--- config.mk ---
export PLATFORM = asap7
export DESIGN_NAME = sub_bytes_sched
export DESIGN_NICKNAME = d
export VERILOG_FILES = /design/src/rtl/sub_bytes_sched.sv
export SDC_FILE = /design/constraint.sdc
export NUM_CORES = 1
export LEC_CHECK = 0
export BUFFER_PORTS_ARGS = -buffer_cell BUFx3_ASAP7_75t_R
export CORE_MARGIN = 1.5
export CORE_UTILIZATION = 45
export CORNER = WC
export CTS_BUF_LIST = BUFx16f_ASAP7_75t_R
export DETAILED_ROUTE_END_ITERATION = 6
export MAX_ROUTING_LAYER = M5
export PLACE_DENSITY = 0.76
export SYNTH_ARGS = -nofsm -noshare
export SYNTH_HDL_FRONTEND = slang
export SYNTH_SLANG_ARGS = --single-unit
--- constraint.sdc ---
# times in ps, capacitances in fF
create_clock -name clk -period 660 [get_ports clk]
set_clock_uncertainty 5 [all_clocks]
set_input_delay 33 -clock clk [delete_from_list [all_inputs] [get_ports clk]]
set_output_delay 33 -clock clk [all_outputs]
set_load 0.5 [all_outputs]
--- src/rtl/sub_bytes_sched.sv ---
// ============================================================================
//  Module   : sub_bytes_sched
//  Purpose  : Time-shares one 4-lane S-box bank between a 128-bit cipher-state
//             SubBytes request and a 32-bit key-expansion SubWord request.
//             Optional macro SUB_BYTES_SCHED_KEY_PRIO_EN gives the key side
//             strict priority instead of round-robin arbitration.
//  Revision : 1.0  initial release
// ============================================================================
`default_nettype none

module sub_bytes_sched (
    input  logic         clk,
    input  logic         rst,
    input  logic         st_valid,
    output logic         st_ready,
    input  logic [127:0] st_in,
    output logic         st_done,
    output logic [127:0] st_out,
    input  logic         key_valid,
    output logic         key_ready,
    input  logic [31:0]  key_in,
    output logic         key_done,
    output logic [31:0]  key_out,
    output logic [31:0]  sb_in,
    input  logic [31:0]  sb_out,
    output logic         busy
);

    localparam logic [1:0] c_IDLE    = 2'd0;
    localparam logic [1:0] c_ST_SUB  = 2'd1;
    localparam logic [1:0] c_KEY_SUB = 2'd2;

    logic [1:0]   r_state;
    logic [1:0]   w_nextState;
    logic [1:0]   r_cnt;
    logic [127:0] r_work;
    logic [95:0]  r_acc;
    logic [31:0]  w_stWord;
    logic         w_grantSt;
    logic         w_grantKey;
    logic         w_idle;

`ifndef SUB_BYTES_SCHED_KEY_PRIO_EN
    localparam logic c_GRANT_ST  = 1'b0;
    localparam logic c_GRANT_KEY = 1'b1;
    logic r_lastGrant;
`endif

    assign w_idle = (r_state == c_IDLE) && !rst;

    // Grants are mutually exclusive; the state requester only wins a
    // contention when the key side (or nobody) was served last.
`ifdef SUB_BYTES_SCHED_KEY_PRIO_EN
    assign w_grantKey = w_idle && key_valid;
    assign w_grantSt  = w_idle && st_valid && !key_valid;
`else
    assign w_grantSt  = w_idle && st_valid && (!key_valid || (r_lastGrant == c_GRANT_KEY));
    assign w_grantKey = w_idle && key_valid && !w_grantSt;
`endif

    always_comb begin
        w_stWord = r_work[127:96];
        case (r_cnt)
            2'd0:    w_stWord = r_work[127:96];
            2'd1:    w_stWord = r_work[95:64];
            2'd2:    w_stWord = r_work[63:32];
            default: w_stWord = r_work[31:0];
        endcase
    end

    always_comb begin
        w_nextState = r_state;
        sb_in       = 32'h0;
        st_ready    = 1'b0;
        key_ready   = 1'b0;
        busy        = (r_state != c_IDLE);
        case (r_state)
            c_IDLE: begin
                st_ready  = w_grantSt;
                key_ready = w_grantKey;
                if (w_grantSt)
                    w_nextState = c_ST_SUB;
                else if (w_grantKey)
                    w_nextState = c_KEY_SUB;
            end
            c_ST_SUB: begin
                sb_in = w_stWord;
                if (r_cnt == 2'd3)
                    w_nextState = c_IDLE;
            end
            c_KEY_SUB: begin
                sb_in       = r_work[31:0];
                w_nextState = c_IDLE;
            end
            default: w_nextState = c_IDLE;
        endcase
    end

    always_ff @(posedge clk) begin
        if (rst) begin
            r_state     <= c_IDLE;
            r_cnt       <= 2'd0;
            st_out      <= 128'h0;
            key_out     <= 32'h0;
            st_done     <= 1'b0;
            key_done    <= 1'b0;
`ifndef SUB_BYTES_SCHED_KEY_PRIO_EN
            r_lastGrant <= c_GRANT_KEY;
`endif
        end else begin
            r_state  <= w_nextState;
            st_done  <= 1'b0;
            key_done <= 1'b0;
            case (r_state)
                c_IDLE: begin
                    if (w_grantSt) begin
                        r_work      <= st_in;
                        r_cnt       <= 2'd0;
`ifndef SUB_BYTES_SCHED_KEY_PRIO_EN
                        r_lastGrant <= c_GRANT_ST;
`endif
                    end else if (w_grantKey) begin
                        r_work      <= {96'h0, key_in};
`ifndef SUB_BYTES_SCHED_KEY_PRIO_EN
                        r_lastGrant <= c_GRANT_KEY;
`endif
                    end
                end
                c_ST_SUB: begin
                    r_cnt <= r_cnt + 2'd1;
                    // Words 0..2 are staged so st_out never shows a partial result.
                    case (r_cnt)
                        2'd0: r_acc[95:64] <= sb_out;
                        2'd1: r_acc[63:32] <= sb_out;
                        2'd2: r_acc[31:0]  <= sb_out;
                        default: begin
                            st_out  <= {r_acc, sb_out};
                            st_done <= 1'b1;
                        end
                    endcase
                end
                c_KEY_SUB: begin
                    key_out  <= sb_out;
                    key_done <= 1'b1;
                end
                default: ;
            endcase
        end
    end

endmodule

`default_nettype wire

# After elaboration in Yosys (flattened, before gate mapping)
# Index checks and enable logic that the tools add are counted.
# Widths: inputs -> output; s select.
[totals] elab_cells=63 in_bits=196 out_inout_bits=197 ff_bits=391
[classes] n_reduce_logical=24 bitwise=3 mux=16 eq_ne=8 add_sub_neg=1
[ops] operator="$mux 128" n=2
[ops] operator="$pmux 32 s3" n=1
[ops] operator="$pmux 32 s2" n=1
[ops] operator="$reduce_and 3->1" n=4
[ops] operator="$mux 2" n=4
[ops] operator="$pmux 2 s2" n=2
[ops] operator="$reduce_and 2->1" n=4
[ops] operator="$eq 2x2->1 const B" n=3
[ops] operator="$mux 1" n=6
[ops] operator="$reduce_bool 2->1" n=3
[ops] operator="$logic_and 1x1->1" n=5
[ops] operator="$eq 2x1->1 const B" n=2
[ops] operator="$logic_not 2->1" n=2
[ops] operator="$ne 2x2->1 const B" n=2
[ops] operator="$logic_not 1->1" n=3
[ops] operator="$ne 3x3->1 const B" n=1
[ops] operator="$not 1->1" n=3
[ops] operator="$reduce_or 3->1" n=1
[ops] operator="$add 2x1->2 const B" n=1
[ops] operator="$reduce_or 2->1" n=1
[ops] operator="$logic_or 1x1->1" n=1

# Logic depth before layout (Yosys ltp)
# Gate-level depths: netlist (run 1).
[logic_depth] ltp_word=9 ltp_mapped=8 mapped_depth_nobuf=5

# Least setup slack after synthesis (run 1)
# No wires, ideal clock.
[synth_path] path_kind="flip-flop to flip-flop" from="register r_state[0]" to="register st_out[33]" slack_ps=255.3 arrival_ps=372.9 stages_incl_launch_ff=8 n_path_buf=4 t_required_ps=628.2 period_less_slack_ps=404.7 setup_ps=26.8 path_cell_list="DFFHQNx1 -> INVx1 -> AND4x2 -> BUFx12f -> BUFx6f -> BUFx3 -> OA211x2 -> BUFx6f"
[synth_between] elab_chain_len=2
[synth_lines] item="from (decl)" line_no="33" text="logic [1:0] r_state;"
[synth_lines] item="from (signal assigned)" line_no="101" text="r_state <= c_IDLE;"
[synth_lines] item="from (signal assigned)" line_no="111" text="r_state <= w_nextState;"
[synth_lines] item="$eq 2x1->1" line_no="114" text="case (r_state)"
[synth_lines] item="$reduce_and 2->1 (no line)"
[synth_lines] item="to (signal assigned)" line_no="137" text="st_out <= {r_acc, sb_out};"
[synth_lines] item="to (decl)" line_no="18" text="output logic [127:0] st_out,"
# No other way between the ends.
# A chain may end at the register's enable or synchronous reset.

# Worst setup path in the final report (run 1)
[layout_path] from="register r_cnt[1]" to="output sb_in[19]"
[layout_between] elab_chain_len=3
[layout_lines] item="from (decl)" line_no="35" text="logic [1:0] r_cnt;"
[layout_lines] item="from (signal assigned)" line_no="130" text="r_cnt <= r_cnt + 2'd1;"
[layout_lines] item="$eq 2x2->1, or another cell as far along" line_no="63" text="case (r_cnt)"
[layout_lines] item="$pmux 32 s3 (*)" line_no="63"
[layout_lines] item="$pmux 32 s2 (*)" line_no="77" text="case (r_state)"
[layout_lines] item="to (decl)" line_no="24" text="output logic [31:0] sb_in,"
# Every way passes the cells marked *; elsewhere a longest branch is shown, timed or not.

==> results of run 1 <==
## routing by layer
metal  track usage [%]  vias up
M7                   -        -
M6                   -        0
M5                2.56        0
M4                3.53      227
M3                21.0     1403
M2                23.8     9701
M1                   -     7036
## sequential cells by signal, indices dropped and copies added, names as in the netlist
signal and count:
key_out 32, r_state 2, r_cnt 2, r_lastGrant 1, st_done 1, key_done 1
st_out 128, r_work 128, r_acc 96
## power groups by stage
stage / Sequential (mW) / Clock, mW / Combinational [mW]
finish: 0.823 / 0.384 / 0.369
global route: 0.829 / 0.402 / 0.385
CTS: 0.823 / 0.386 / 0.363
detailed placement: 0.840 / 0 / 0.316
global placement: 0.839 / 0 / 0.313
floorplan: 0.833 / 0 / 0.257
## cell families after synthesis
kind of cell / Yosys count / synth area share [%]
flip-flops: 391 / 47.0
AND/OR/NAND/NOR: 325 / 11.8
buffers and inverters: 594 / 16.1
AO/OA/AOI/OAI: 533 / 25.2
## worst max-delay path: cells and delay by family (launching register included)
family / cells / cell delay (ps)
buffers and inverters: 2 / 131
AO/OA/AOI/OAI: 3 / 248
flip-flops: 1 / 102
## worst max-delay path by stage
stage                       startpoint  cells past startpoint  slack [ps]                       to
2_1_floorplan  r_state[0]$_SDFFE_PP0P_                      7         255  st_out[33]$_SDFFE_PP0P_
3_3_place_gp   r_state[1]$_SDFFE_PP0P_                      6         125                sb_in[20]
3_5_place_dp   r_state[1]$_SDFFE_PP0P_                      6         110                sb_in[21]
4_1_cts        r_state[0]$_SDFFE_PP0P_                      5          18                 sb_in[4]
5_1_grt          r_cnt[1]$_SDFFE_PP0P_                      5           4                sb_in[21]
6_report         r_cnt[1]$_SDFFE_PP0P_                      5          22                sb_in[19]
## repair_timing
| action | 4_1_cts | 5_1_grt |
|---|---|---|
| setup buffers | 0 | 0 |
| hold endpoints to repair | 259 | 2 |
| setup endpoints to repair | 32 | 0 |
| resized for setup | 2 | 0 |
| hold buffers | 408 | 2 |
## synthesized netlist by cell type (7+ instances only)
cell	number	area, um^2
NOR2x1_ASAP7_75t_R	97	8.49
BUFx3_ASAP7_75t_R	41	3.59
DFFHQNx1_ASAP7_75t_R	391	114
INVx1_ASAP7_75t_R	296	12.9
OR2x2_ASAP7_75t_R	32	2.80
AO22x2_ASAP7_75t_R	89	13.0
AO22x1_ASAP7_75t_R	7	0.919
OA211x2_ASAP7_75t_R	194	22.6
AOI22x1_ASAP7_75t_R	14	2.04
BUFx6f_ASAP7_75t_R	38	5.54
AND3x1_ASAP7_75t_R	34	2.97
OA21x2_ASAP7_75t_R	33	3.37
NAND2x1_ASAP7_75t_R	145	12.7
AO21x1_ASAP7_75t_R	163	14.3
AOI21x1_ASAP7_75t_R	15	1.75
BUFx2_ASAP7_75t_R	211	15.4
AO222x2_ASAP7_75t_R	18	3.15
## stage by stage
| stage | util (%) | total power, mW |
|---|---|---|
| final | 56.1 | 1.58 |
| after global routing | 56.1 | 1.62 |
| after CTS | 56.1 | 1.57 |
| after detailed placement | 48.9 | 1.16 |
| after global placement | 48.9 | 1.15 |
| after floorplan | - | 1.09 |
## cell type report
type	instances	area [um^2]	share of cell area [%]
tap	170	4.96	1.66
timing repair buffer	839	67.9	22.8
inverter	298	13.2	4.41
clock buffer	23	7.38	2.47
multi-input combinational	859	89.9	30.1
sequential	391	114	38.2
clock inverter	17	1.05	0.352
==> summary.md, run 1 <==
| Metric | Value |
|---|---|
| Syn_nets | `2039` |
| Routed via count | `18367` |
| Clock tree root driver cell | `BUFx16f_ASAP7_75t_R` |
| Critical path class | `reg2out` |
| Buffer depth of the longest clock path | `3` |
| Share of flip-flops with an asynchronous set or reset after synthesis | `0%` |
| Nets | `2607` |
| Final worst path period share | `96.7%` |
| Finished Layout Cells | `2597` |
| Crit path time final | `638 ps` |
| Endpoint of the worst-slack reg-to-reg timing path | `key_out[20]$_SDFFE_PP0P_` |
| TritonCTS clock tree | `done` |
| Power density cells | `5280 mW/mm^2` |
| Endpoint arrival time on the critical path | `600 ps` |
| Main synth FF type | `DFFHQNx1_ASAP7_75t_R` |
| Htree depth | `1` |
| Setup repair after global routing missed its margin | `false` |
| GP Congestion | `0.670` |
| Max-slew headroom at the worst pin | `8.25%` |
| Final setup fails | `0` |
| Number of buffers created by CTS | `22` |
| Reg2Reg Setup Slack | `110 ps` |
| Filler instances | `2231` |
| Detailed placement HPWL | `3950 um` |
| Worst flop-to-flop path startpoint | `r_state[0]$_SDFFE_PP0P_` |
| Sequence of cells on the critical path | `BUFx2 > OA211x2 > OA21x2 > AO21x1 > BUFx3` |
| Post-detailed-route count of antenna-violating nets | `0` |
| Clock Power Share | `24.3%` |
| Post-synth design cell area | `243 um^2` |
| Routed length on M2 | `2310 um` |
| Clock sinks | `391` |
| Layout overhead on the synthesized area | `22.9%` |
| Die X | `26.2 um` |
| Worst path setup slack after routing | `21.7 ps` |
| Maximum number of pins on one net before global-route repair | `107` |
| Switching Fraction | `26.1%` |
| Combinational fraction of design power | `23.4%` |
| Lkg Pwr | `4080 nW` |
| M3 WL | `2910 um` |
| Peak fanout along the critical path | `35` |
| Commonest cells after routing, fill and taps aside | `424 x BUFx2_ASAP7_75t_R, 401 x BUFx3_ASAP7_75t_R, 388 x DFFHQNx1_ASAP7_75t_R` |
| HP Class | `in2reg` |
| Total net switching power | `412 uW` |
| Startpoint of the lowest-slack hold path | `sb_out[7]` |
| Master of the slowest instance on the critical path | `OA211x2_ASAP7_75t_R` |
| Worst slack at placement | `110 ps` |
| Worst Hold Slack | `4.59 ps` |
| Clock-pin slew of the registers on the worst-case setup and hold paths | `25 ps` |
| Area of the core | `532 um^2` |
| Area enclosed by the die boundary | `688 um^2` |
| Endpoint kind of the worst setup timing path | `primary output` |
| Worst IR Drop VDD | `2110 uV` |
| Clock latency on the worst-skew pair | `106 ps` |
| Drt wl/cell | `2.39 um` |
| GRT Util Overall | `13.6%` |
| Number of ports placed on the die boundary | `393` |
| Required arrival time at the worst endpoint | `622 ps` |
| Final Instance Area | `298 um^2` |
| Result of the run | `completed` |
| Final wirelength | `6200 um` |
| Global-route wire length before repair | `9430 um` |
| Hold endpoint | `key_out[7]$_SDFFE_PP0P_` |
| Max-Cap Viols | `0` |
| Residual DRC count | `0` |
| Reg power frac | `52.2%` |
| Part of the Yosys area used for sequential elements | `47.0%` |
| Flop and latch count out of synthesis | `391` |
| Crit start category | `flip-flop` |
| Sum of negative setup slack | `0 ps` |
| Number of inserted diodes | `0` |
| Drt first-iter violations | `367` |
| Hold violation total from the final report | `0` |
| Initial DRT Pass Iterations | `4` |
| Initial core utilization | `45.7%` |
| Top routing layer in use | `M5` |
| Pin slew with the least headroom to its limit | `294 ps` |
| DP Area | `260 um^2` |
| Amount of wire on M4 after detailed routing | `754 um` |
| Overflow left after global routing | `0` |
| Internal cell power | `1.16 mW` |
| Yosys warns | `1` |
| Avg Cell Area, Syn | `0.132 um^2` |
| Vertical die dimension | `26.2 um` |
| Highest attainable clock frequency | `1570 MHz` |
| Input/output buffers | `392` |
| Depth of the worst hold-timing path | `3` |
| Number of global-route vias before repair | `17019` |
| Count of cells along the worst register-to-register path | `4` |
| # placed instances | `2146` |
| Vias/cell | `7.07` |
| Highest cell delay on the worst timing path | `155 ps` |
| Cell count after synthesis | `1843` |
| Rows | `85` |
| Fraction of layout instances using a drive strength above 1 | `51.6%` |
| Max Transition Viols Final | `0` |
| Most common cell after layout, fill and taps aside | `BUFx2_ASAP7_75t_R` |
| Netlist cell types | `27` |
(Power assumes the default switching activity.)
==> run 2, diff against run 1 <==
--- a/config.mk
+++ b/config.mk
@@ -6,13 +6,15 @@
 export NUM_CORES = 1
 export LEC_CHECK = 0
 export BUFFER_PORTS_ARGS = -buffer_cell BUFx3_ASAP7_75t_R
+export CELL_PAD_IN_SITES_DETAIL_PLACEMENT = 1
+export CELL_PAD_IN_SITES_GLOBAL_PLACEMENT = 1
 export CORE_MARGIN = 1.5
 export CORE_UTILIZATION = 45
 export CORNER = WC
 export CTS_BUF_LIST = BUFx16f_ASAP7_75t_R
 export DETAILED_ROUTE_END_ITERATION = 6
 export MAX_ROUTING_LAYER = M5
-export PLACE_DENSITY = 0.76
+export PLACE_DENSITY = 0.91
 export SYNTH_ARGS = -nofsm -noshare
 export SYNTH_HDL_FRONTEND = slang
 export SYNTH_SLANG_ARGS = --single-unit
==> summary.md, run 2 (synthesis results as in run 1) <==
| Metric | Value |
|---|---|
| Result of the run | `completed` |
| Power density cells | `5430 mW/mm^2 (+3.0%)` |
| Largest registers ranked by flip-flop count | `r_work: 128 flops, st_out: 128 flops, r_acc: 96 flops` |
| Routed length on M2 | `2780 um (+20%)` |
| Clock sinks | `391 (unchanged)` |
| Area of the core | `532 um^2 (unchanged)` |
| HP Class | `in2reg` |
| Area enclosed by the die boundary | `688 um^2 (unchanged)` |
| Detailed placement HPWL | `4240 um (+7.4%)` |
| Die X | `26.2 um (unchanged)` |
| TritonCTS clock tree | `done` |
| Commonest cells after routing, fill and taps aside | `504 x BUFx2_ASAP7_75t_R, 403 x BUFx3_ASAP7_75t_R, 388 x DFFHQNx1_ASAP7_75t_R` |
| Number of global-route vias before repair | `18483 (+8.6%)` |
| Final worst path period share | `93.8% (-2.9 points)` |
| Initial core utilization | `45.7% (unchanged)` |
| Overflow left after global routing | `0 (unchanged)` |
| Tot Pwr | `1.66 mW (+5.2%)` |
| Switching Fraction | `28.2% (+2.1 points)` |
| Clock latency on the worst-skew pair | `109 ps (+4 ps)` |
| Peak fanout along the critical path | `32 (-8.6%)` |
| Endpoint of the worst-slack reg-to-reg timing path | `st_out[124]$_SDFFE_PP0P_` |
| Vias/cell | `7.54 (+6.7%)` |
| Max-Cap Viols | `0 (unchanged)` |
| Reg power frac | `50.3% (-1.9 points)` |
| Max Transition Viols Final | `0 (unchanged)` |
| Layout overhead on the synthesized area | `25.6%` |
| GRT Util Overall | `17.0% (+3.3 points)` |
| Htree depth | `1 (unchanged)` |
| Combinational fraction of design power | `24.8% (+1.4 points)` |
| Hold violation total from the final report | `0 (unchanged)` |
| Initial DRT Pass Iterations | `4 (unchanged)` |
| Reg2Reg Setup Slack | `107 ps (-2 ps)` |
| Hold endpoint | `key_out[23]$_SDFFE_PP0P_` |
| Input/output buffers | `392 (unchanged)` |
| Vertical die dimension | `26.2 um (unchanged)` |
| Highest attainable clock frequency | `1620 MHz (+3.1%)` |
| Max-slew headroom at the worst pin | `24.5% (+16 points)` |
| Number of inserted diodes | `0 (unchanged)` |
| Routed via count | `20203 (+10%)` |
| Crit start category | `flip-flop` |
| Amount of wire on M4 after detailed routing | `1100 um (+46%)` |
| Number of ports placed on the die boundary | `393 (unchanged)` |
| Lkg Pwr | `4200 nW (+3.0%)` |
| Endpoint arrival time on the critical path | `581 ps (-19 ps)` |
| Pin slew with the least headroom to its limit | `241 ps (-52.1 ps)` |
| Drt first-iter violations | `439 (+20%)` |
| Internal cell power | `1.19 mW (+2.3%)` |
| Clock-pin slew of the registers on the worst-case setup and hold paths | `24 ps (about the same)` |
| Fraction of layout instances using a drive strength above 1 | `53.4% (+1.8 points)` |
| Most common cell after layout, fill and taps aside | `BUFx2_ASAP7_75t_R` |
| Required arrival time at the worst endpoint | `622 ps (about the same)` |
| Residual DRC count | `0 (unchanged)` |
| Worst flop-to-flop path startpoint | `r_state[0]$_SDFFE_PP0P_` |
| Drt wl/cell | `3.11 um (+30%)` |
| Rows | `85 (unchanged)` |
| Critical path class | `reg2out` |
| M3 WL | `4110 um (+41%)` |
| Global-route wire length before repair | `11400 um (+21%)` |
| Setup repair after global routing missed its margin | `false` |
| Crit path time final | `619 ps (-19.2 ps)` |
| Final setup fails | `0 (unchanged)` |
| Endpoint kind of the worst setup timing path | `primary output` |
| Final wirelength | `8320 um (+34%)` |
| Clock tree root driver cell | `BUFx16f_ASAP7_75t_R` |
| Count of cells along the worst register-to-register path | `5 (+1)` |
| Post CTS Setup Buffer Count | `0 (unchanged)` |
| Clock Power Share | `24.9% (+0.6 points)` |
| Total net switching power | `468 uW (+14%)` |
| Post-detailed-route count of antenna-violating nets | `0 (unchanged)` |
| Nets | `2688 (+3.1%)` |
| Worst IR Drop VDD | `2170 uV (+2.9%)` |
| Startpoint of the lowest-slack hold path | `sb_out[23]` |
| Number of buffers created by CTS | `23 (+4.5%)` |
| GP Congestion | `0.629 (-6.0%)` |
| Top routing layer in use | `M5` |
| Buffer depth of the longest clock path | `3 (unchanged)` |
| Maximum number of pins on one net before global-route repair | `97 (-9.3%)` |
| Depth of the worst hold-timing path | `3 (unchanged)` |
| Sum of negative setup slack | `0 ps (unchanged)` |
run 2: area by class of cell:
class | count | area, um^2
fillers | 3774 | 227
flip-flops and latches | 391 | 114
multi-input cells | 858 | 89.8
repair buffers | 920 | 73.8
inverters | 298 | 13.2
clock buffers | 24 | 7.70
well taps | 170 | 4.96
clock inverters | 17 | 1.53
run 2: timing repair:
action / 4_1_cts / 5_1_grt
endpoints found under the setup margin: 0 / 16
hold buffers: 439 / 54
gates resized for setup: 0 / 1
hold endpoints to repair: 259 / 59
run 2: worst max path at each step:
stage	from	end
CTS	r_state[0]$_SDFFE_PP0P_	sb_in[18]
finish	r_state[0]$_SDFFE_PP0P_	sb_in[22]
floorplan	r_state[0]$_SDFFE_PP0P_	st_out[33]$_SDFFE_PP0P_
global placement	r_state[0]$_SDFFE_PP0P_	st_out[105]$_SDFFE_PP0P_
global route	r_state[0]$_SDFFE_PP0P_	sb_in[18]
detailed placement	r_state[0]$_SDFFE_PP0P_	st_out[68]$_SDFFE_PP0P_
run 2: worst max-delay path: stages (launching register included):
cell and delay (ps):
DFFHQNx2_ASAP7_75t_R 124, BUFx3_ASAP7_75t_R 87, NAND2x1_ASAP7_75t_R 44, NAND2x2_ASAP7_75t_R 109, AO21x1_ASAP7_75t_R 62, BUFx3_ASAP7_75t_R 29
run 2: per-stage QoR:
step	setup WS, ps	util (%)	instances	hold slack, ps	cell area (um^2)
floorplan	255	-	1843	19.3	243
global placement	137	48.9	2144	57.9	260
detailed placement	125	48.9	2144	58.9	260
CTS	13.9	56.6	2624	-38.6	301
global route	25.1	57.4	2678	0.883	305
finish	40.9	57.4	2678	4.59	305
run 2: metal layers:
layer,vias up,global-route usage (%)
M1,7197,-
M2,10869,28.0
M3,1814,27.5
M4,323,4.87
M5,0,2.90
M6,0,-
M7,-,-
run 2: power groups by stage:
stage               Clock, mW  Sequential [mW]  Combinational (mW)
floorplan                   0            0.833               0.257
global placement            0            0.841               0.308
detailed placement          0            0.842               0.315
CTS                     0.408            0.825               0.378
global route            0.426            0.838               0.423
finish                  0.413            0.834               0.410
==> run 3, diff against run 2 <==
--- a/config.mk
+++ b/config.mk
@@ -5,7 +5,6 @@
 export SDC_FILE = /design/constraint.sdc
 export NUM_CORES = 1
 export LEC_CHECK = 0
-export BUFFER_PORTS_ARGS = -buffer_cell BUFx3_ASAP7_75t_R
 export CELL_PAD_IN_SITES_DETAIL_PLACEMENT = 1
 export CELL_PAD_IN_SITES_GLOBAL_PLACEMENT = 1
 export CORE_MARGIN = 1.5
@@ -13,8 +12,9 @@
 export CORNER = WC
 export CTS_BUF_LIST = BUFx16f_ASAP7_75t_R
 export DETAILED_ROUTE_END_ITERATION = 6
+export DONT_BUFFER_PORTS = 1
 export MAX_ROUTING_LAYER = M5
-export PLACE_DENSITY = 0.91
+export PLACE_DENSITY = 0.82
 export SYNTH_ARGS = -nofsm -noshare
 export SYNTH_HDL_FRONTEND = slang
 export SYNTH_SLANG_ARGS = --single-unit
==> constraint.sdc (replaced) <==
# times in ps, capacitances in fF
create_clock -name clk -period 660 [get_ports clk]
set_clock_uncertainty 5 [all_clocks]
set_input_delay 33 -clock clk [delete_from_list [all_inputs] [get_ports clk]]
set_output_delay 33 -clock clk [all_outputs]
set_load 10 [all_outputs]
==> summary.md, run 3 (synthesis results as in run 1) <==
| Metric | Value |
|---|---|
| Result of the run | `completed` |
| Max-Cap Viols | `0 (unchanged)` |
| Worst path setup slack after routing | `31.6 ps (-9.26 ps)` |
| Depth of the worst hold-timing path | `3 (unchanged)` |
| Clock tree root driver cell | `BUFx16f_ASAP7_75t_R` |
| Input/output buffers | `0 (-100%)` |
| Vertical die dimension | `26.2 um (unchanged)` |
| Most common cell after layout, fill and taps aside | `BUFx2_ASAP7_75t_R` |
| Peak fanout along the critical path | `13 (-59%)` |
| Filler instances | `3564 (-5.6%)` |
| Worst IR Drop VDD | `2460 uV (+13%)` |
| Number of inserted diodes | `0 (unchanged)` |
| Power density cells | `6130 mW/mm^2 (+13%)` |
| HP Class | `in2reg` |
| TritonCTS clock tree | `done` |
| Overflow left after global routing | `0 (unchanged)` |
| Detailed placement HPWL | `4020 um (-5.2%)` |
| Required arrival time at the worst endpoint | `736 ps (+114 ps)` |
| Highest attainable clock frequency | `1590 MHz (-1.5%)` |
| Endpoint arrival time on the critical path | `704 ps (+123 ps)` |
| Drt wl/cell | `3.18 um (+2.2%)` |
| Reg2Reg Setup Slack | `32 ps (-76 ps)` |
| Clock-pin slew of the registers on the worst-case setup and hold paths | `26 ps (+2 ps)` |
| Hold violation total from the final report | `0 (unchanged)` |
| Lkg Pwr | `3610 nW (-14%)` |
| Drt first-iter violations | `578 (+32%)` |
| Sum of negative setup slack | `0 ps (unchanged)` |
| Nets | `2416 (-10%)` |
| Endpoint kind of the worst setup timing path | `flip-flop` |
| Count of cells along the worst register-to-register path | `10 (+5)` |
| Crit path time final | `628 ps (+9.26 ps)` |
| GP Congestion | `0.634 (+0.76%)` |
| Buffer depth of the longest clock path | `3 (unchanged)` |
| Final core utilization | `53.2% (-4.2 points)` |
| Hold endpoint | `r_acc[63]$_DFFE_PP_` |
| Area enclosed by the die boundary | `688 um^2 (unchanged)` |
| Endpoint of the worst-slack reg-to-reg timing path | `r_work[30]$_DFFE_PP_` |
| Initial DRT Pass Iterations | `4 (unchanged)` |
| Fraction of layout instances using a drive strength above 1 | `47.6% (-5.8 points)` |
| Residual DRC count | `0 (unchanged)` |
| Pin slew with the least headroom to its limit | `257 ps (+15.1 ps)` |
| M3 WL | `3610 um (-12%)` |
| Worst flop-to-flop path startpoint | `r_state[0]$_SDFFE_PP0P_` |
| Crit start category | `flip-flop` |
| Amount of wire on M4 after detailed routing | `1060 um (-4.3%)` |
| Combined flip-flop and latch cell area | `114 um^2 (unchanged)` |
| Number of ports placed on the die boundary | `393 (unchanged)` |
| Number of buffers created by CTS | `23 (unchanged)` |
| Final wirelength | `7650 um (-8.1%)` |
| Clock latency on the worst-skew pair | `104 ps (-5 ps)` |
| Clock sinks | `391 (unchanged)` |
| Htree depth | `1 (unchanged)` |
| DP Area | `231 um^2 (-11%)` |
| Max Transition Viols Final | `0 (unchanged)` |
| Clock Power Share | `24.7% (-0.2 points)` |
| Final worst path period share | `95.2% (+1.4 points)` |
| Area of the core | `532 um^2 (unchanged)` |
| Largest registers ranked by flip-flop count | `r_work: 128 flops, st_out: 128 flops, r_acc: 96 flops` |
| Final Instance Area | `283 um^2 (-7.3%)` |
| Routed length on M2 | `2590 um (-6.7%)` |
| Setup repair after global routing missed its margin | `false` |
| Post-detailed-route count of antenna-violating nets | `0 (unchanged)` |
| Die X | `26.2 um (unchanged)` |
| Reg power frac | `47.8% (-2.5 points)` |
| Commonest cells after routing, fill and taps aside | `588 x BUFx2_ASAP7_75t_R, 388 x DFFHQNx1_ASAP7_75t_R, 297 x INVx1_ASAP7_75t_R` |
| Switching Fraction | `29.2% (+0.98 points)` |
| Critical path class | `reg2reg` |
| Layout overhead on the synthesized area | `16.5%` |
| Max-slew headroom at the worst pin | `19.8% (-4.7 points)` |
| Total area of multi-input combinational cells | `90.0 um^2 (+0.29%)` |
| Initial core utilization | `45.7% (unchanged)` |
| GRT Util Overall | `14.3% (-2.6 points)` |
| Startpoint of the lowest-slack hold path | `sb_out[31]` |
| Number of global-route vias before repair | `16048 (-13%)` |
| Maximum number of pins on one net before global-route repair | `97 (unchanged)` |
| Rows | `85 (unchanged)` |
| Worst slack at placement | `103 ps (-21.3 ps)` |
| Total net switching power | `507 uW (+8.3%)` |
| Vias/cell | `7.81 (+3.6%)` |
| Combinational fraction of design power | `27.5% (+2.7 points)` |
| Routed via count | `18797 (-7.0%)` |
| Internal cell power | `1.22 mW (+3.3%)` |
| Final setup fails | `0 (unchanged)` |
| CP startpoint | `r_state[0]$_SDFFE_PP0P_` |
| Global-route wire length before repair | `9730 um (-15%)` |
-- run 3: area by class of cell --
type	count	area share, %
Clock buffer	27	3.06
Clock inverter	14	0.351
Inverter	298	4.66
Multi-Input combinational cell	860	31.8
Sequential cell	391	40.3
Tap cell	170	1.75
Timing Repair Buffer	646	18.0
-- run 3: timing repair --
item                                    in CTS  in global routing
endpoints found under the setup margin      32                 32
hold buffers                               368                198
setup buffers                                0                  8
endpoints found under the hold margin      293                132
cloned                                       1                  1
gates resized for setup                      1                  0
pin swaps                                    0                  3
-- run 3: through the flow --
stage	std cells	hold WS, ps	power, mW
floorplan	1843	19.3	1.13
global placement	1789	21.8	1.17
detailed placement	1789	21.8	1.18
CTS	2199	-67.3	1.67
global route	2406	1.37	1.77
finish	2406	1.07	1.73
-- run 3: critical path: stages (launching register included) --
cell and delay [ps]:
DFFHQNx2_ASAP7_75t_R 93, BUFx6f_ASAP7_75t_R 41, BUFx2_ASAP7_75t_R 37, NAND2x1_ASAP7_75t_R 25
BUFx2_ASAP7_75t_R 72, OR3x1_ASAP7_75t_R 111, BUFx2_ASAP7_75t_R 90, AOI21x1_ASAP7_75t_R 24
BUFx2_ASAP7_75t_R 38, AOI22x1_ASAP7_75t_R 23, BUFx2_ASAP7_75t_R 36
-- run 3: worst max-delay path by stage --
| stage | endpoint | slack [ps] | cells after the start |
|---|---|---|---|
| after floorplan | sb_in[0] | 208 | 6 |
| after global placement | st_out[27]$_SDFFE_PP0P_ | 114 | 5 |
| after detailed placement | st_out[15]$_SDFFE_PP0P_ | 103 | 5 |
| after CTS | sb_in[23] | -7 | 5 |
| after global routing | sb_in[19] | 19 | 7 |
| final | r_work[30]$_DFFE_PP_ | 32 | 10 |
-- run 3: power by group through the flow --
stage | logic [mW] | registers, mW | clock network (mW)
2_1_floorplan | 0.302 | 0.833 | 0
3_3_place_gp | 0.335 | 0.840 | 0
3_5_place_dp | 0.339 | 0.841 | 0
4_1_cts | 0.420 | 0.824 | 0.427
5_1_grt | 0.491 | 0.835 | 0.443
6_report | 0.477 | 0.830 | 0.428
-- run 3: metal layers --
metal | vias to the layer above | track usage, % | part of all wire (%)
M7 | - | - | 0
M6 | 0 | - | 0
M5 | 0 | 3.09 | 5.0
M4 | 331 | 4.80 | 14
M3 | 1699 | 22.4 | 47
M2 | 10110 | 23.4 | 34
M1 | 6657 | - | -
